This run uses the IHP SG13G2 PDK with a modified .lib file. The gates' delay, capacitance and power values were changed, so the results differ from those of the original IHP SG13G2. The other PDK files (.lef, .gds, wire RC) are unchanged.

===== src/rtl/gestor_burbujas.sv =====
// Stall/bubble controller: turns load-use hazard and taken-branch requests into
// PC/fetch holds, Exe bubbles and fetch flushes, plus saturating profiling counters.
module gestor_burbujas #(
  parameter int LAT_CARGA    = 1,
  parameter int FLUSH_CICLOS = 2,
  parameter int ANCHO_CNT    = 16
) (
  input  logic                 clk,
  input  logic                 rst_n,
  input  logic                 riesgo_carga,
  input  logic                 salto_tomado,
  input  logic                 mem_ocupado,
  input  logic                 cnt_clr,
  output logic                 PC_EN,
  output logic                 F_Reg_EN,
  output logic                 E_Reg_EN,
  output logic                 NOP_Mux,
  output logic                 flush_F,
  output logic [1:0]           estado,
  output logic [ANCHO_CNT-1:0] cnt_burbujas,
  output logic [ANCHO_CNT-1:0] cnt_vaciados
);

  typedef enum logic [1:0] {
    CORRE   = 2'd0,
    BURBUJA = 2'd1,
    VACIA   = 2'd2
  } estado_e;

  localparam logic [3:0] CARGA_INI = 4'(LAT_CARGA - 1);
  localparam logic [3:0] FLUSH_INI = 4'(FLUSH_CICLOS - 1);

  estado_e              estado_q, estado_d;
  logic [3:0]           cuenta_q, cuenta_d;
  logic [ANCHO_CNT-1:0] cnt_burbujas_q, cnt_vaciados_q;
  logic                 inc_burbujas, inc_vaciados;

  // Outputs stay at their reset values while rst_n is low, whatever the inputs.
  always_comb begin
    PC_EN        = 1'b1;
    F_Reg_EN     = 1'b1;
    E_Reg_EN     = 1'b1;
    NOP_Mux      = 1'b0;
    flush_F      = 1'b0;
    estado_d     = estado_q;
    cuenta_d     = cuenta_q;
    inc_burbujas = 1'b0;
    inc_vaciados = 1'b0;
    if (rst_n) begin
      if (mem_ocupado) begin
        PC_EN    = 1'b0;
        F_Reg_EN = 1'b0;
        E_Reg_EN = 1'b0;
      end else if (salto_tomado) begin
        flush_F      = 1'b1;
        NOP_Mux      = 1'b1;
        inc_vaciados = 1'b1;
        if (FLUSH_CICLOS > 1) begin
          estado_d = VACIA;
          cuenta_d = FLUSH_INI;
        end else begin
          estado_d = CORRE;
          cuenta_d = '0;
        end
      end else begin
        case (estado_q)
          BURBUJA: begin
            PC_EN        = 1'b0;
            F_Reg_EN     = 1'b0;
            NOP_Mux      = 1'b1;
            inc_burbujas = 1'b1;
            cuenta_d     = cuenta_q - 4'd1;
            if (cuenta_q <= 4'd1) estado_d = CORRE;
          end
          VACIA: begin
            flush_F  = 1'b1;
            NOP_Mux  = 1'b1;
            cuenta_d = cuenta_q - 4'd1;
            if (cuenta_q <= 4'd1) estado_d = CORRE;
          end
          default: begin
            // The illegal encoding falls in here and is steered back to CORRE.
            estado_d = CORRE;
            if (riesgo_carga) begin
              PC_EN        = 1'b0;
              F_Reg_EN     = 1'b0;
              NOP_Mux      = 1'b1;
              inc_burbujas = 1'b1;
              if (LAT_CARGA > 1) begin
                estado_d = BURBUJA;
                cuenta_d = CARGA_INI;
              end
            end
          end
        endcase
      end
    end
  end

  // Clear beats increment and is honoured during a freeze; counters never wrap.
  always_ff @(posedge clk or negedge rst_n) begin
    if (!rst_n) begin
      estado_q       <= CORRE;
      cuenta_q       <= '0;
      cnt_burbujas_q <= '0;
      cnt_vaciados_q <= '0;
    end else begin
      estado_q <= estado_d;
      cuenta_q <= cuenta_d;
      if (cnt_clr) begin
        cnt_burbujas_q <= '0;
        cnt_vaciados_q <= '0;
      end else begin
        if (inc_burbujas && (cnt_burbujas_q != '1))
          cnt_burbujas_q <= cnt_burbujas_q + 1'b1;
        if (inc_vaciados && (cnt_vaciados_q != '1))
          cnt_vaciados_q <= cnt_vaciados_q + 1'b1;
      end
    end
  end

  assign estado       = estado_q;
  assign cnt_burbujas = cnt_burbujas_q;
  assign cnt_vaciados = cnt_vaciados_q;

endmodule

===== config.mk =====
export PLATFORM = ihp-sg13g2
export DESIGN_NAME = gestor_burbujas
export DESIGN_NICKNAME = d
export VERILOG_FILES = /design/src/rtl/gestor_burbujas.sv
export SDC_FILE = /design/constraint.sdc
export NUM_CORES = 1
export LEC_CHECK = 0
export BUFFER_PORTS_ARGS = -buffer_cell sg13g2_buf_2
export CAP_MARGIN = 0
export CORE_MARGIN = 22
export CORE_UTILIZATION = 40
export CTS_BUF_LIST = sg13g2_buf_4 sg13g2_buf_8
export CTS_CLUSTER_DIAMETER = 60
export DETAILED_ROUTE_END_ITERATION = 10
export GPL_ROUTABILITY_DRIVEN = 0
export GPL_TIMING_DRIVEN = 0
export LIB_FILES = /design/modified/sg13g2_stdcell_typ_1p20V_25C.lib
export REMOVE_ABC_BUFFERS = 1
export SLEW_MARGIN = 5
export SYNTH_ARGS = -nofsm -noshare
export SYNTH_HDL_FRONTEND = slang
export SYNTH_SLANG_ARGS = --single-unit

===== constraint.sdc =====
create_clock -name clk -period 1.1 [get_ports clk]
set_input_delay 0.22 -clock clk [delete_from_list [all_inputs] [get_ports clk]]
set_output_delay 0.22 -clock clk [all_outputs]
set_load 0.01 [all_outputs]

===== ihp-sg13g2_excerpts/config.mk =====
# Excerpt of ihp-sg13g2/config.mk
# A value set with ?= is a default, which the design's own settings replace.
export DONT_USE_CELLS += \
sg13g2_lgcp_1 \
sg13g2_sighold \
sg13g2_slgcp_1 \
sg13g2_dfrbp_2
export CORE_MARGIN ?= 17.5
export PLACE_DENSITY ?= 0.65
export MIN_ROUTING_LAYER    ?= Metal2
export MAX_ROUTING_LAYER    ?= Metal5

===== ihp-sg13g2_excerpts/tech.lef =====
# Excerpt of ihp-sg13g2/lef/sg13g2_tech.lef
LAYER Metal2
  TYPE ROUTING ;
  DIRECTION VERTICAL ;
  PITCH 0.48 ;
  WIDTH 0.20 ;
END Metal2
LAYER Metal3
  TYPE ROUTING ;
  DIRECTION HORIZONTAL ;
  PITCH 0.42 ;
  WIDTH 0.20 ;
END Metal3
LAYER Metal4
  TYPE ROUTING ;
  DIRECTION VERTICAL ;
  PITCH 0.48 ;
  WIDTH 0.20 ;
END Metal4
LAYER Metal5
  TYPE ROUTING ;
  DIRECTION HORIZONTAL ;
  PITCH 0.42 ;
  WIDTH 0.20 ;
END Metal5
# Excerpt of ihp-sg13g2/lef/sg13g2_stdcell.lef
SITE CoreSite
  CLASS CORE ;
  SIZE 0.48 BY 3.78 ;
END CoreSite

===== ihp-sg13g2_excerpts/setRC.tcl =====
# Excerpt of ihp-sg13g2/setRC.tcl
# kohm/um and pF/um, for estimates until the routed wires are extracted.
set_layer_rc -layer Metal2 -resistance 2.53519E-03 -capacitance 1.69121E-04
set_layer_rc -layer Metal3 -resistance 1.54329E-03 -capacitance 1.82832E-04
set_layer_rc -layer Metal4 -resistance 6.31424E-04 -capacitance 1.66454E-04
set_layer_rc -layer Metal5 -resistance 6.84051E-04 -capacitance 8.57431E-05
set_wire_rc -signal -resistance 2.07259E-03 -capacitance 1.73072E-04
set_wire_rc -clock -resistance 2.48603E-03 -capacitance 1.44812E-04

===== ihp-sg13g2_excerpts/modified/cells.lib =====
/* Modified .lib (not the original IHP SG13G2 values) */
/* Excerpt of the modified library that the flow read. Cells: for some kinds of gate, the type with
   the most total area after synthesis of the first run. Some cells of the worst setup path after
   layout of the first run are included. Some of that path's arcs have their delay table, with only
   the index points near the path's slews and loads. The other tables are samples, cut to their
   first index points. Other cells, attributes and tables are omitted. */
/* /design/modified/sg13g2_stdcell_typ_1p20V_25C.lib (modified) */
library (sg13g2_stdcell_typ_1p20V_25C) {
  delay_model : table_lookup;
  capacitive_load_unit (1,pf);
  leakage_power_unit : "1pW";
  time_unit : "1ns";
  voltage_unit : "1V";
  input_threshold_pct_fall : 50;
  input_threshold_pct_rise : 50;
  nom_voltage : 1.2;
  output_threshold_pct_fall : 50;
  output_threshold_pct_rise : 50;
  slew_lower_threshold_pct_fall : 20;
  slew_lower_threshold_pct_rise : 20;
  slew_upper_threshold_pct_fall : 80;
  slew_upper_threshold_pct_rise : 80;
  power_lut_template (POWER_7x7ds1) {
    variable_1 : input_transition_time;
    variable_2 : total_output_net_capacitance;
  }
  lu_table_template (TIMING_DELAY_7x7ds1) {
    variable_1 : input_net_transition;
    variable_2 : total_output_net_capacitance;
  }
  power_lut_template (passive_POWER_7x1ds1) {
    variable_1 : input_transition_time;
  }
  cell (sg13g2_a21oi_1) {
    area : 9.072;
    cell_leakage_power : 50.3699;
    pin (Y) {
      direction : "output";
      function : "!((A1*A2)+B1)";
      max_capacitance : 0.3;
      timing () {
        related_pin : "A2";
        timing_sense : negative_unate;
        timing_type : combinational;
        cell_rise (TIMING_DELAY_7x7ds1) {
          index_1 ("0.0186, 0.0966");
          index_2 ("0.001, 0.0234");
          values ( \
            "0.0406597, 0.137974", \
            "0.0615121, 0.162531" \
          );
        }
      }
    }
    pin (A1) {
      direction : "input";
      capacitance : 0.00385782;
    }
    pin (A2) {
      direction : "input";
      capacitance : 0.00390335;
    }
    pin (B1) {
      direction : "input";
      capacitance : 0.00368421;
    }
  }
  cell (sg13g2_and2_1) {
    area : 9.072;
    cell_leakage_power : 114.216;
    pin (X) {
      direction : "output";
      function : "(A*B)";
      max_capacitance : 0.3;
      timing () {
        related_pin : "A";
        timing_sense : positive_unate;
        timing_type : combinational;
        cell_rise (TIMING_DELAY_7x7ds1) {
          index_1 ("0.0186, 0.0966");
          index_2 ("0.001, 0.0234, 0.039");
          values ( \
            "0.052375, 0.106715, 0.14124", \
            "0.0778049, 0.132914, 0.167379" \
          );
        }
      }
    }
    pin (A) {
      direction : "input";
      capacitance : 0.0030765;
    }
    pin (B) {
      direction : "input";
      capacitance : 0.00306871;
    }
  }
  cell (sg13g2_buf_1) {
    area : 7.2576;
    cell_leakage_power : 43.0236;
    pin (X) {
      direction : "output";
      function : "A";
      max_capacitance : 0.3;
    }
    pin (A) {
      direction : "input";
      capacitance : 0.00282924;
    }
  }
  cell (sg13g2_buf_2) {
    area : 9.072;
    pin (X) {
      direction : "output";
      function : "A";
      max_capacitance : 0.6;
      timing () {
        related_pin : "A";
        timing_sense : positive_unate;
        timing_type : combinational;
        cell_rise (TIMING_DELAY_7x7ds1) {
          index_1 ("0.174, 0.3294");
          index_2 ("0.001, 0.0468");
          values ( \
            "0.121265, 0.196142", \
            "0.157376, 0.236609" \
          );
        }
      }
    }
    pin (A) {
      direction : "input";
      capacitance : 0.00327407;
    }
  }
  cell (sg13g2_dfrbpq_1) {
    area : 48.9888;
    cell_leakage_power : 296.099;
    pin (Q) {
      direction : "output";
      function : "IQ";
      max_capacitance : 0.3;
    }
    pin (CLK) {
      direction : "input";
      capacitance : 0.00282507;
      internal_power () {
        rise_power (passive_POWER_7x1ds1) {
          index_1 ("0.0186, 0.0966");
          values ( \
            "0.0148027, 0.0142851" \
          );
        }
      }
    }
    pin (D) {
      direction : "input";
      capacitance : 0.00144801;
    }
    pin (RESET_B) {
      direction : "input";
      capacitance : 0.00518839;
    }
    ff (IQ,IQN) {
      clear : "RESET_B'";
      clocked_on : "CLK";
      next_state : "D";
    }
  }
  cell (sg13g2_dfrbpq_2) {
    area : 50.8032;
    pin (Q) {
      direction : "output";
      function : "IQ";
      max_capacitance : 0.6;
      timing () {
        related_pin : "CLK";
        timing_sense : non_unate;
        timing_type : rising_edge;
        cell_rise (TIMING_DELAY_7x7ds1) {
          index_1 ("0.0186, 0.0966, 0.174");
          index_2 ("0.001, 0.0468");
          values ( \
            "0.120585, 0.172256", \
            "0.14762, 0.199285", \
            "0.166115, 0.217768" \
          );
        }
      }
    }
    pin (CLK) {
      direction : "input";
      capacitance : 0.00283464;
    }
    pin (D) {
      direction : "input";
      capacitance : 0.00145175;
    }
    pin (RESET_B) {
      direction : "input";
      capacitance : 0.00523333;
    }
    ff (IQ,IQN) {
      clear : "RESET_B'";
      clocked_on : "CLK";
      next_state : "D";
    }
  }
  cell (sg13g2_inv_1) {
    area : 5.4432;
    cell_leakage_power : 47.8824;
    pin (Y) {
      direction : "output";
      function : "!(A)";
      max_capacitance : 0.3;
      timing () {
        related_pin : "A";
        timing_sense : negative_unate;
        timing_type : combinational;
        cell_rise (TIMING_DELAY_7x7ds1) {
          index_1 ("0.0186, 0.0966, 0.174");
          index_2 ("0.001, 0.0234, 0.039");
          values ( \
            "0.0232381, 0.0959335, 0.144795", \
            "0.0450117, 0.143938, 0.194746", \
            "0.055889, 0.181964, 0.238698" \
          );
        }
      }
    }
    pin (A) {
      direction : "input";
      capacitance : 0.0031542;
    }
  }
  cell (sg13g2_mux2_1) {
    area : 18.144;
    cell_leakage_power : 103.462;
    pin (X) {
      direction : "output";
      function : "(!S*A0)+(S*A1)";
      max_capacitance : 0.3;
      timing () {
        related_pin : "A0";
        timing_sense : positive_unate;
        timing_type : combinational;
        cell_rise (TIMING_DELAY_7x7ds1) {
          index_1 ("0.0186, 0.0966");
          index_2 ("0.001, 0.0234");
          values ( \
            "0.093315, 0.176728", \
            "0.135262, 0.219067" \
          );
        }
      }
      internal_power () {
        related_pin : "S";
        rise_power (POWER_7x7ds1) {
          index_1 ("0.0186, 0.0966, 0.174");
          index_2 ("0.001, 0.0234, 0.039");
          values ( \
            "0.0124352, 0.0129566, 0.0129943", \
            "0.01231, 0.012805, 0.012885", \
            "0.0122673, 0.0126653, 0.0127497" \
          );
        }
      }
    }
    pin (A0) {
      direction : "input";
      capacitance : 0.00294738;
    }
    pin (A1) {
      direction : "input";
      capacitance : 0.00305769;
    }
    pin (S) {
      direction : "input";
      capacitance : 0.00535333;
    }
  }
  cell (sg13g2_nand3_1) {
    area : 9.072;
    cell_leakage_power : 46.2079;
    pin (Y) {
      direction : "output";
      function : "!(A*B*C)";
      max_capacitance : 0.3;
    }
    pin (A) {
      direction : "input";
      capacitance : 0.00305256;
    }
    pin (B) {
      direction : "input";
      capacitance : 0.00319006;
    }
    pin (C) {
      direction : "input";
      capacitance : 0.00315792;
    }
  }
  cell (sg13g2_nand4_1) {
    area : 10.8864;
    pin (Y) {
      direction : "output";
      function : "!(A*B*C*D)";
      max_capacitance : 0.3;
      timing () {
        related_pin : "D";
        timing_sense : negative_unate;
        timing_type : combinational;
        cell_fall (TIMING_DELAY_7x7ds1) {
          index_1 ("0.0186, 0.0966, 0.174");
          index_2 ("0.001, 0.0234");
          values ( \
            "0.105355, 0.33133", \
            "0.138168, 0.368281", \
            "0.160655, 0.398064" \
          );
        }
      }
    }
    pin (A) {
      direction : "input";
      capacitance : 0.00304329;
    }
    pin (B) {
      direction : "input";
      capacitance : 0.00319096;
    }
    pin (C) {
      direction : "input";
      capacitance : 0.00321081;
    }
    pin (D) {
      direction : "input";
      capacitance : 0.0031793;
    }
  }
  cell (sg13g2_nor2_1) {
    area : 7.2576;
    cell_leakage_power : 69.6557;
    pin (Y) {
      direction : "output";
      function : "!(A+B)";
      max_capacitance : 0.3;
      internal_power () {
        related_pin : "B";
        rise_power (POWER_7x7ds1) {
          index_1 ("0.0186, 0.0966");
          index_2 ("0.001, 0.0234");
          values ( \
            "0.0035426, 0.00420521", \
            "0.0034103, 0.0038035" \
          );
        }
      }
    }
    pin (A) {
      direction : "input";
      capacitance : 0.00322312;
    }
    pin (B) {
      direction : "input";
      capacitance : 0.0030942;
    }
  }
  cell (sg13g2_nor4_2) {
    area : 21.7728;
    pin (Y) {
      direction : "output";
      function : "!(A+B+C+D)";
      max_capacitance : 0.6;
      timing () {
        related_pin : "D";
        timing_sense : negative_unate;
        timing_type : combinational;
        cell_rise (TIMING_DELAY_7x7ds1) {
          index_1 ("0.0186, 0.0966");
          index_2 ("0.001, 0.0468, 0.078");
          values ( \
            "0.0691151, 0.377305, 0.582334", \
            "0.0960563, 0.405739, 0.611561" \
          );
        }
      }
    }
    pin (A) {
      direction : "input";
      capacitance : 0.00610441;
    }
    pin (B) {
      direction : "input";
      capacitance : 0.00606019;
    }
    pin (C) {
      direction : "input";
      capacitance : 0.00601238;
    }
    pin (D) {
      direction : "input";
      capacitance : 0.00586601;
    }
  }
  cell (sg13g2_o21ai_1) {
    area : 9.072;
    cell_leakage_power : 69.652;
    pin (Y) {
      direction : "output";
      function : "!((A1+A2)*B1)";
      max_capacitance : 0.3;
      timing () {
        related_pin : "A1";
        timing_sense : negative_unate;
        timing_type : combinational;
        cell_rise (TIMING_DELAY_7x7ds1) {
          index_1 ("0.0186, 0.0966, 0.174");
          index_2 ("0.001, 0.0234");
          values ( \
            "0.0808782, 0.270589", \
            "0.115371, 0.309799", \
            "0.1378, 0.343356" \
          );
        }
      }
    }
    pin (A1) {
      direction : "input";
      capacitance : 0.00397843;
    }
    pin (A2) {
      direction : "input";
      capacitance : 0.00394191;
    }
    pin (B1) {
      direction : "input";
      capacitance : 0.00378736;
    }
  }
  cell (sg13g2_or4_1) {
    area : 14.5152;
    cell_leakage_power : 67.0189;
    pin (X) {
      direction : "output";
      function : "(A+B+C+D)";
      max_capacitance : 0.3;
      timing () {
        related_pin : "A";
        timing_sense : positive_unate;
        timing_type : combinational;
        cell_rise (TIMING_DELAY_7x7ds1) {
          index_1 ("0.0186, 0.0966, 0.174");
          index_2 ("0.001, 0.0234");
          values ( \
            "0.05404, 0.109753", \
            "0.088504, 0.144094", \
            "0.112319, 0.168898" \
          );
        }
      }
    }
    pin (A) {
      direction : "input";
      capacitance : 0.00339008;
    }
    pin (B) {
      direction : "input";
      capacitance : 0.00327127;
    }
    pin (C) {
      direction : "input";
      capacitance : 0.00322835;
    }
    pin (D) {
      direction : "input";
      capacitance : 0.0031208;
    }
  }
  cell (sg13g2_tielo) {
    area : 7.2576;
    cell_leakage_power : 41.0721;
    pin (L_LO) {
      direction : "output";
      function : "0";
    }
  }
  cell (sg13g2_xnor2_1) {
    area : 14.5152;
    cell_leakage_power : 142.18;
    pin (Y) {
      direction : "output";
      function : "!(A^B)";
      max_capacitance : 0.3;
      timing () {
        related_pin : "A";
        timing_sense : non_unate;
        timing_type : combinational;
        cell_rise (TIMING_DELAY_7x7ds1) {
          index_1 ("0.0186, 0.0966, 0.174");
          index_2 ("0.001, 0.0234, 0.039");
          values ( \
            "0.0533082, 0.182687, 0.27082", \
            "0.080299, 0.214211, 0.302701", \
            "0.0970663, 0.24144, 0.330694" \
          );
        }
      }
    }
    pin (A) {
      direction : "input";
      capacitance : 0.00775807;
    }
    pin (B) {
      direction : "input";
      capacitance : 0.00702187;
    }
  }
}

The following results are with the modified .lib, not the original.
Word level (Yosys, flattened, before mapping)
Index checks and enable logic that the tools add are counted.

storage, ports and cells
  bits in registers = 38
  input bits = 6
  output and inout port bits = 39
  word-level logic and storage cells = 54

operators by class
  add/sub/neg operators = 3
  $lt $le $gt $ge = 1
  equality and inequality tests = 5
  multiplexer cells = 32
  bitwise operators = 1
  reduce and logical (&&, ||, !) cells = 8

operator list
  operator                                              number
  2-to-1 mux 16 bit                                     4
  adder 16 x 1 -> 16 bit (second input constant)        2
  != test 16 bit (second input constant)                2
  2-to-1 mux 1 bit                                      21
  2-to-1 mux 4 bit                                      2
  2-to-1 mux 2 bit                                      3
  AND reduction 3 bit                                   2
  nonzero test 2 bit                                    3
  <= comparator 4 x 1 -> 1 bit (second input constant)  1
  case mux 1 bit (2 select lines)                       2
  subtractor 4 x 1 -> 4 bit (second input constant)     1
  != test 3 x 1 -> 1 bit (second input constant)        1
  equality test 2 x 1 -> 1 bit (second input constant)  1
  equality test 2 bit (second input constant)           1
  logical AND 1 bit                                     2
  OR reduction 2 bit                                    1
  inverter 1 bit                                        1

Longest topological paths before layout
Gate-level depths: netlist of the first run.

  depth in word-level cells = 8
  depth in mapped cells = 6

Worst setup path after synthesis of the first run
OpenSTA, ideal clock, no wires.

  path kind = input to register
  start point = input mem_ocupado
  end point = register cnt_vaciados_q[10] (netlist: cnt_vaciados[10])
  arrival time = 1.074 ns
  path slack = -0.063 ns
  cell stages on the path = 6
  cells stage by stage = nand3b_1 -> buf_1 -> or2_1 -> buf_2 -> nor4_1 -> mux2_1

on the way
  word-level cells in the longest chain between the ends = 4

ends and longest elaborated chain
  element                       RTL line  RTL
  start, declared               12        input logic mem_ocupado,
  2-to-1 mux 1 bit              50        if (mem_ocupado) begin
  2-to-1 mux 1 bit              49        if (rst_n) begin
  logical AND 1 bit             116       if (inc_vaciados && (cnt_vaciados_q != '1))
  nonzero test 2 bit (no line)  --
  end signal, assigned          117       cnt_vaciados_q <= cnt_vaciados_q + 1'b1;
  end, declared                 35        logic [ANCHO_CNT-1:0] cnt_burbujas_q, cnt_vaciados_q;

Every way passes these cells.
A chain may end at the register's enable or synchronous reset.

Worst setup path after layout of the first run
  start point = register cnt_burbujas_q[3] (netlist: cnt_burbujas[3])
  end point = register cnt_burbujas_q[4] (netlist: cnt_burbujas[4])

on the way
  word-level cells in the longest chain between the ends = 3
  elaborated cells between the ends (all ways) = 6
  classes of those cells = add/sub (1); eq/ne (1); mux (2); reduce/logical (2)

ends and longest elaborated chain
  element                                                          RTL line  RTL
  start, declared                                                  35
  start signal, assigned                                           115       cnt_burbujas_q <= cnt_burbujas_q + 1'b1;
  adder 16 x 1 -> 16 bit / != test 16 bit (equally long branches)  115, 114
  2-to-1 mux 16 bit / logical AND 1 bit (equally long branches)    114       if (inc_burbujas && (cnt_burbujas_q != '1))
  2-to-1 mux 16 bit / nonzero test 2 bit (equally long branches)   --

Several ways; a longest one is shown, not always the timed one. The select of a mux whose other input is x is not followed.

The excerpt's cells in the synthesized netlist of the first run
cells by type
  library cell      number  area of all instances (um^2)
  dfrbpq_1          37      1812.6
  mux2_1            11      199.6
  nor2_1            25      181.4
  nand3_1           16      145.2
  a21oi_1           14      127.0
  nand4_1           11      119.8
  inv_1             21      114.3
  o21ai_1           11      99.8
  and2_1            8       72.6
  nor4_2            3       65.3
  buf_1             6       43.5
  or4_1             3       43.5
  xnor2_1           1       14.5
  buf_2             1       9.1
  tielo             1       7.3
  other types (17)  70      747.5
  all cells         239     3803.0

Worst setup path after layout of the first run, arc by arc
Extracted parasitics: loads include the wires, and delays are computed at the effective capacitance, not at the whole load.

start of the path
  path kind = register to register
  launch clock arrival = 0.2393 ns

arcs
  library cell  arc       edges         input wire delay (ns)  input transition (ns)  fanout  load capacitance (pF)  arc delay (ns)
  dfrbpq_2      CLK to Q  rise to rise  0.0000                 0.0410                 3       0.0177                 0.1471
  nand4_1       D to Y    rise to fall  0.0004                 0.0350                 1       0.0104                 0.2079
  buf_4         A to X    fall to fall  0.0002                 0.1870                 4       0.0235                 0.1481
  buf_1         A to X    fall to fall  0.0002                 0.0391                 1       0.0068                 0.0778
  nor4_2        D to Y    fall to rise  0.0001                 0.0316                 2       0.0118                 0.1461
  buf_2         A to X    rise to rise  0.0001                 0.1748                 2       0.0175                 0.1483
  nand2b_1      B to Y    rise to fall  0.0001                 0.0522                 1       0.0060                 0.0894
  a21oi_1       A2 to Y   fall to rise  0.0000                 0.0640                 1       0.0046                 0.0690

at the end point
  arrival time = 1.2742 ns
  required time = 1.2499 ns
  path slack = -0.0243 ns

The following results are with the modified .lib, not the original.
==> results by group, run 1 <==
Status
  – Status: complete, but fails checks
  – Failing checks: negative setup slack

Finish
  – Layout Nets: between 300 and 400
  – Filler instances: ~500
  – Synth-to-layout area growth: 33.7%
  – Final Util: 55.5%
  – Final std cell area, no fill: 0.00508 mm2
  – Antenna diodes: 0
  – Most frequent cells in the layout: buf_1, buf_2, inv_1, dfrbpq_1, nor2_1
  – Layout Cells excl Fill: 362
  – Share of layout cells above drive strength 1: between 30% and 40%
  – Most common cell after layout, fill and taps aside: buf_1

Detailed routing
  – Antenna Nets Post-Route: 0
  – Routed WL: 8970 um
  – Average wire per standard cell: approximately 25 um
  – First-pass detailed-route iteration total: 4
  – Vias per cell: around 6.1
  – Initial DRC count: between 100 and 150
  – Drc violations: 0
  – Routed vias: 2202

Timing
  – Fin Hold WS: 0.209 ns
  – Slew margin rel.: 90.3%
  – Period utilization: 102%
  – Count of final setup violators: 5
  – Setup TNS: -0.0525 ns
  – Skew final: 0.00854 ns
  – Worst Setup Slack, final: -0.0243 ns
  – Max-fanout violation count: 0
  – RSZ-0062 raised after global routing: true
  – Minimum clock period: 1.12 ns
  – Worst slew pin tran: 0.244 ns
  – Achievable Freq: 889 MHz
  – Final hold vios: 0
  – Max-slew violation count: 0

GRT
  – Grt ovf: 0
  – Total GRT Usage: 6.05%
  – Initial antenna violation count: 0
  – Global-route wire length before repair: 13500 um
  – Vias in the first global route: 2204
  – Largest net degree at the start of global routing: 9

Logic synthesis
  – Mapped Area: 0.00380 mm2
  – Seq/Total Area, Yosys: 47.7%
  – Syn Area/Cell: 15.9 um2
  – Synth top area cells: dfrbpq_1, mux2_1, nor2_1, nand3_1, a21oi_1
  – Top-area cell type share of the netlist area: a little under half
  – Cells after Synth: 239
  – Largest area contributor in the netlist: dfrbpq_1
  – Unique cell type count in the Yosys netlist: 32
  – Synth warn: 1
  – FF+latch count, synth: 37
  – Ys flop type: dfrbpq_1

Critical path
  – Worst EP required: roughly 1.3 ns
  – Crit-path max cell delay: 0.21 ns
  – Worst-path fanout max: 4
  – WP data arrival: roughly 1.3 ns
  – CP Cell Sequence: nand4_1, buf_4, buf_1, nor4_2, buf_2, nand2b_1, a21oi_1
  – Delay-heaviest family, CP: simple AND/OR/NAND/NOR gates
  – WS Path Type: flip-flop to flip-flop
  – Worst path slowest cell: nand4_1
  – CP endpoint kind: flip-flop
  – CP Launch Type: flip-flop
  – Worst path bufs/invs: 3

Clocking
  – CTS tree: built
  – Total clock sinks: 37
  – Clock Tree Buf Depth: 2
  – Latest clock arrival within the worst-skew pair: 0.25 ns
  – Post-CTS Hold Buffers: 0
  – H-tree depth: 3
  – Root Buffer: buf_4
  – Total CTS buffers: 9
  – Worst-path clk slew: 0.04 ns

Floorplanning
  – Row count: 25
  – Die Y-Extent: ~140 um
  – Io pins: 45
  – Die X: 142 um
  – Die ar.: between 0.02 and 0.025 mm2
  – Starting Density: 41.5%
  – Tap Count: 0
  – Core Region: approximately 0.0092 mm2

Placement
  – Dpl cells: 287
  – Post-DP HPWL: 6080 um
  – Area of placed instances: 0.00421 mm2
  – Pre-CTS WS: -1.29 ns
  – IO buf count: 43

Job
  – Maxcap violations: 0

Hold path
  – Worst min path class: primary input to asynchronous set/reset pin

Power
  – Leak: 189 nW
  – Power density over the cells: 756 mW/mm2
  – Final Power: 3.84 mW
  – Peak VDD IR: between 0.006 and 0.007 V
==> final timing paths <==
| check | from | end | slack [ns] | cells after the start |
|---|---|---|---|---|
| setup reg to reg | cnt_burbujas[3] | cnt_burbujas[4] | -0.02 | 7 |
| hold / removal | rst_n | cuenta_q[0] | 0.21 | 2 |
| hold reg to reg | cnt_vaciados[6] | cnt_vaciados[6] | 0.23 | 2 |
| setup / recovery | cnt_burbujas[3] | cnt_burbujas[4] | -0.02 | 7 |
| min in group clk | cnt_clr | cnt_vaciados[14] | 0.21 | 3 |
| max in group asynchronous | rst_n | cnt_vaciados[5] | 0.40 | 4 |
==> synth_stat cells (2+ instances only) <==
cell / number
dfrbpq_1: 37
nor2_1: 25
inv_1: 21
nand3_1: 16
a21oi_1: 14
nor3_1: 13
nand2_1: 12
mux2_1: 11
nand4_1: 11
o21ai_1: 11
nor4_1: 10
and2_1: 8
nor2b_1: 8
a221oi_1: 6
buf_1: 6
nor3_2: 4
and4_1: 3
nor4_2: 3
or2_1: 3
or4_1: 3
a21o_1: 2
buf_4: 2
==> timing repair <==
action / in CTS / in global routing
setup buffers: 64 / 25
resized for setup: 32 / 30
setup endpoints to repair: 42 / 38
pin swaps: 16 / 34
==> worst register-to-register path, stage delays in order (launching register included) <==
cell	delay [ns]
dfrbpq_2	0.15
nand4_1	0.21
buf_4	0.15
buf_1	0.08
nor4_2	0.15
buf_2	0.15
nand2b_1	0.09
a21oi_1	0.07
==> where the power goes <==
part / internal, mW / total (mW) / switching, mW
logic: 0.212 / 0.392 / 0.181
registers: 2.61 / 2.67 / 0.0599
clock network: 0.466 / 0.781 / 0.315
total: 3.29 / 3.84 / 0.556
==> cell families (layout without fill, tap and decap cells) <==
group                  Yosys count  count (layout)  share of synthesized area [%]
AO/OA/AOI/OAI                   33              33                           8.92
XOR/XNOR                         1               1                          0.382
buffers and inverters           30             153                           5.15
flip-flops                      37              37                           47.7
multiplexers                    11              11                           5.25
other                            1               1                          0.191
AND/OR/NAND/NOR                126             126                           32.4
==> state kept, by name (all words and copies together) (netlist names) <==
name / flops
cnt_vaciados: 16
cuenta_q: 4
estado: 1
cnt_burbujas: 16
==> routing by layer <==
layer	part of all wire [%]	wire length, um	track usage, %
Metal2	50	4510	14.4
Metal3	43	3850	9.93
Metal4	6.7	602	0.402
Metal5	0	0	0
==> layout make-up <==
type / count / area (um2) / area share (%)
inverters: 21 / 116 / 2.28
flip-flops and latches: 37 / 1840 / 36.2
tie cells: 1 / 7.26 / 0.143
multi-input cells: 171 / 1940 / 38.2
repair buffers: 120 / 1030 / 20.3
clock buffers: 9 / 131 / 2.57
clock inverters: 3 / 16.3 / 0.321
Note: power is estimated with default switching activity, not from simulation.
==> run 2: changes to the inputs <==
--- a/config.mk
+++ b/config.mk
@@ -7,6 +7,7 @@
 export LEC_CHECK = 0
 export BUFFER_PORTS_ARGS = -buffer_cell sg13g2_buf_2
 export CAP_MARGIN = 0
+export CORE_ASPECT_RATIO = 1.2
 export CORE_MARGIN = 22
 export CORE_UTILIZATION = 40
 export CTS_BUF_LIST = sg13g2_buf_4 sg13g2_buf_8
The following results are with the modified .lib, not the original.
==> results by group, run 2 (synthesized netlist as in run 1, its figures left out) <==
Critical path
  – CP Launch Type: flip-flop
  – Worst EP required: roughly 1.3 ns
  – WS Path Type: flip-flop to flip-flop
  – CP endpoint kind: flip-flop
  – WP data arrival: roughly 1.3 ns
  – Worst-path fanout max: 5

Power
  – Power density over the cells: 766 mW/mm2
  – Leak: 199 nW
  – Final Power: 3.88 mW
  – Peak VDD IR: 0.00443 V

Status
  – Failing checks: negative setup slack
  – Status: complete, but fails checks

Floorplanning
  – Tap Count: 0
  – Row count: 28
  – Starting Density: 40.5%
  – Die X: roughly 130 um
  – Io pins: 45
  – Die ar.: 0.0201 mm2
  – Core Region: 0.00940 mm2
  – Die Y-Extent: 151 um

Finish
  – Multi-input gate area: 0.00191 mm2
  – Filler instances: about 530
  – Storage cell area: 0.00184 mm2
  – Synth-to-layout area growth: 33.0%
  – Layout Cells excl Fill: 357
  – Most frequent cells in the layout: buf_1, buf_2, inv_1, nor2_1, dfrbpq_1
  – Share of layout cells above drive strength 1: 31.7%
  – Most common cell after layout, fill and taps aside: buf_1
  – Antenna diodes: 0
  – Layout Nets: 362

Timing
  – Final hold vios: 0
  – Max-slew violation count: 0
  – Worst slew pin tran: approximately 0.32 ns
  – Max-fanout violation count: 0
  – RSZ-0062 raised after global routing: true
  – Period utilization: 103%
  – Count of final setup violators: 3
  – Skew final: 0.00541 ns
  – Fin Hold WS: 0.117 ns
  – Worst Setup Slack, final: -0.0346 ns
  – Setup TNS: -0.0787 ns
  – Minimum clock period: approximately 1.1 ns
  – Slew margin rel.: 87.4%
  – Achievable Freq: 881 MHz

GRT
  – Total GRT Usage: 6.18%
  – Largest net degree at the start of global routing: 9
  – Global-route wire length before repair: 13600 um
  – Vias in the first global route: 2047
  – Initial antenna violation count: 0
  – Grt ovf: 0

Detailed routing
  – Initial DRC count: 154
  – Routed WL: approximately 9500 um
  – Drc violations: 0
  – First-pass detailed-route iteration total: 4
  – Antenna Nets Post-Route: 0
  – Routed vias: between 2000 and 2500
  – Vias per cell: 6.19
  – Average wire per standard cell: 26.6 um

Clocking
  – Total CTS buffers: 9
  – Total clock sinks: 37
  – H-tree depth: 3
  – Root Buffer: buf_4
  – CTS tree: built
  – Latest clock arrival within the worst-skew pair: 0.24 ns
  – Clock Tree Buf Depth: 2
  – Worst-path clk slew: 0.05 ns
  – Post-CTS Hold Buffers: 0

Placement
  – Dpl cells: 287
  – Post-DP HPWL: 6270 um
  – IO buf count: 43

Job
  – Maxcap violations: 0

Hold path
  – Worst min path class: primary input to flip-flop
-- run 2: path summary, 6_finish.rpt --
check,startpoint,endpoint,slack (ns),cells after the start
worst min-delay path,cnt_clr,cnt_burbujas[14],0.12,2
min in group asynchronous,rst_n,estado[1],0.27,2
worst max-delay path,cnt_burbujas[3],cnt_burbujas[8],-0.03,5
worst min register to register,cnt_vaciados[6],cnt_vaciados[6],0.23,2
worst max register to register,cnt_burbujas[3],cnt_burbujas[8],-0.03,5
max in group asynchronous,rst_n,cnt_vaciados[9],0.34,4
-- run 2: critical path: stages (launching register included) --
cell      delay (ns)
dfrbpq_2        0.15
nand4_1         0.17
buf_2           0.14
or2_2           0.14
nor4_2          0.21
mux2_1          0.24
-- run 2: per-stage QoR --
| stage | instance area (um2) | setup slack, ns | util (%) |
|---|---|---|---|
| finish | 5060 | -0.0346 | 53.8 |
| global route | 5060 | -0.0908 | 53.8 |
| CTS | 4740 | -0.0502 | 50.4 |
| detailed placement | 4210 | -1.19 | 44.8 |
| global placement | 4110 | -1.17 | 43.7 |
| floorplan | 3720 | -0.179 | - |
-- run 2: layout make-up --
class                   instances  area share (%)
multi-input cells             171            37.7
flip-flops and latches         37            36.4
repair buffers                115            20.5
clock buffers                   9            2.58
inverters                      21            2.30
clock inverters                 3           0.323
tie cells                       1           0.143
-- run 2: power by group --
part           switching (mW)  internal [mW]
Sequential             0.0617           2.61
Combinational           0.185          0.216
Clock                   0.339          0.467
-- run 2: routing by layer --
metal   routed length, um  GRT usage [%]  vias to the layer above
Metal2               5200           17.0                     1008
Metal5                  0              0                        -
Metal3               3730           8.88                       85
Metal4                567              0                        0
Metal1                  -              -                     1116
-- run 2: timing repair --
action	CTS	global route
pin swaps	15	25
endpoints found under the setup margin	42	32
setup buffers	30	32
resized for setup	19	33
==> run 3: changes to the inputs <==
--- a/config.mk
+++ b/config.mk
@@ -9,13 +9,14 @@
 export CAP_MARGIN = 0
 export CORE_ASPECT_RATIO = 1.2
 export CORE_MARGIN = 22
-export CORE_UTILIZATION = 40
+export CORE_UTILIZATION = 51
 export CTS_BUF_LIST = sg13g2_buf_4 sg13g2_buf_8
 export CTS_CLUSTER_DIAMETER = 60
 export DETAILED_ROUTE_END_ITERATION = 10
 export GPL_ROUTABILITY_DRIVEN = 0
 export GPL_TIMING_DRIVEN = 0
 export LIB_FILES = /design/modified/sg13g2_stdcell_typ_1p20V_25C.lib
+export PLACE_DENSITY = 0.79
 export REMOVE_ABC_BUFFERS = 1
 export SLEW_MARGIN = 5
 export SYNTH_ARGS = -nofsm -noshare
The following results are with the modified .lib, not the original.
==> results by group, run 3 (synthesized netlist as in run 1, its figures left out) <==
Timing
  – Count of final setup violators: 10
  – Worst Setup Slack, final: -0.0561 ns
  – Worst slew pin tran: 0.331 ns
  – Max-slew violation count: 0
  – Max-fanout violation count: 0
  – Skew final: 0.00719 ns
  – Achievable Freq: 865 MHz
  – Minimum clock period: roughly 1.2 ns
  – Period utilization: 105%
  – Slew margin rel.: 86.8%
  – Final hold vios: 0
  – RSZ-0062 raised after global routing: true

Floorplanning
  – Starting Density: 53.3%
  – Die X: 123 um
  – Io pins: 45
  – Core Region: 0.00714 mm2
  – Row count: 24
  – Die ar.: 0.0170 mm2
  – Tap Count: 0
  – Die Y-Extent: ~140 um

Power
  – Final Power: 3.85 mW
  – Clock Power Share: a little over a fifth
  – Register share of total power: 69.3%
  – Leak: 103 nW
  – Switching Share: 14.9%
  – Net load switching power: 0.574 mW
  – Logic pwr share: 9.9%
  – P_int: about 3.3 mW
  – Peak VDD IR: 0.0129 V
  – Power density over the cells: 759 mW/mm2

Clocking
  – Root Buffer: buf_4
  – CTS tree: built
  – H-tree depth: 3
  – Total clock sinks: 37
  – Worst-path clk slew: 0.05 ns
  – Total CTS buffers: 9
  – Latest clock arrival within the worst-skew pair: 0.25 ns
  – Clock Tree Buf Depth: 2

Finish
  – Multi-input gate area: 0.00189 mm2
  – Antenna diodes: 0
  – Storage cell area: between 0.0015 and 0.002 mm2
  – Layout Nets: about 370
  – Final Util: 71.1%
  – Synth-to-layout area growth: 33.5%
  – Most frequent cells in the layout: buf_1, buf_2, inv_1, dfrbpq_1, nor2_1
  – Most common cell after layout, fill and taps aside: buf_1
  – Share of layout cells above drive strength 1: 31.2%
  – Filler instances: roughly 330

Detailed routing
  – Average wire per standard cell: around 26 um
  – Antenna Nets Post-Route: 0
  – Vias per cell: 6.30
  – Initial DRC count: 165
  – Drc violations: 0
  – First-pass detailed-route iteration total: 4
  – Routed vias: 2281
  – Routed WL: 9320 um

Critical path
  – WS Path Type: flip-flop to flip-flop
  – Worst-path fanout max: 6
  – CP Launch Type: flip-flop
  – CP endpoint kind: flip-flop
  – Worst EP required: 1.25 ns
  – WP data arrival: 1.30 ns

Job
  – Maxcap violations: 0

GRT
  – Total GRT Usage: 7.05%
  – Grt ovf: 0
  – Vias in the first global route: between 2000 and 2500
  – Initial antenna violation count: 0
  – Largest net degree at the start of global routing: 9
  – Global-route wire length before repair: 13400 um

Placement
  – Post-DP HPWL: 5970 um
  – Pre-CTS WS: -1.09 ns
  – IO buf count: 43

Status
  – Failing checks: negative setup slack
  – Status: complete, but fails checks

Hold path
  – Worst min path class: primary input to flip-flop
==> run 3: area by class of cell <==
class                   count  area share [%]
repair buffers            120            21.1
clock buffers               9            2.57
inverters                  21            2.29
clock inverters             3           0.322
tie cells                   1           0.143
multi-input cells         171            37.3
flip-flops and latches     37            36.2
==> run 3: layer usage <==
layer	wire, um	GRT usage [%]	vias up
Metal1	-	-	1125
Metal5	0	0	-
Metal4	693	0.359	0
Metal2	4800	19.0	1037
Metal3	3830	10.1	119
==> run 3: timing repair <==
item / in CTS / in global routing
setup buffers: 30 / 35
gates cloned: 0 / 0
pin swaps: 12 / 36
hold endpoints to repair: 0 / 0
hold buffers: 0 / 0
gates resized for setup: 22 / 28
setup endpoints to repair: 42 / 32
==> run 3: metrics by stage <==
stage | TNS [ns] | hold slack, ns | cell area, um2 | instances
2_1_floorplan | -1.09 | 0.224 | 3720 | 230
3_3_place_gp | -30.96 | 0.222 | 4110 | 273
3_5_place_dp | -31.68 | 0.224 | 4220 | 288
4_1_cts | -0.0203 | 0.214 | 4750 | 329
5_1_grt | -1.08 | 0.219 | 5080 | 362
6_report | -0.295 | 0.217 | 5080 | 362
==> run 3: final timing paths <==
kind,to,from,slack [ns],cells past startpoint
max,cnt_burbujas[6],cnt_burbujas[0],-0.06,7
min,cnt_burbujas[4],cnt_clr,0.22,3
max reg2reg,cnt_burbujas[6],cnt_burbujas[0],-0.06,7
min reg2reg,cnt_vaciados[6],cnt_vaciados[6],0.23,2
max in group asynchronous,cnt_burbujas[11],rst_n,0.39,4
min in group asynchronous,cnt_vaciados[3],rst_n,0.25,2
==> run 3: critical path, cell delays in order (launching register included) <==
cell and delay [ns]:
dfrbpq_2 0.17, nand4_1 0.19, buf_4 0.14, buf_1 0.10, nor4_2 0.15, buf_2 0.15, a21oi_1 0.06, nor3_1 0.10
==> run 3: power groups by stage <==
stage	Combinational, mW	Sequential, mW	Clock [mW]
after global placement	0.259	2.68	0
after detailed placement	0.279	2.69	0
after global routing	0.413	2.68	0.872
after CTS	0.337	2.66	0.815
final	0.380	2.67	0.803
after floorplan	0.151	2.68	0
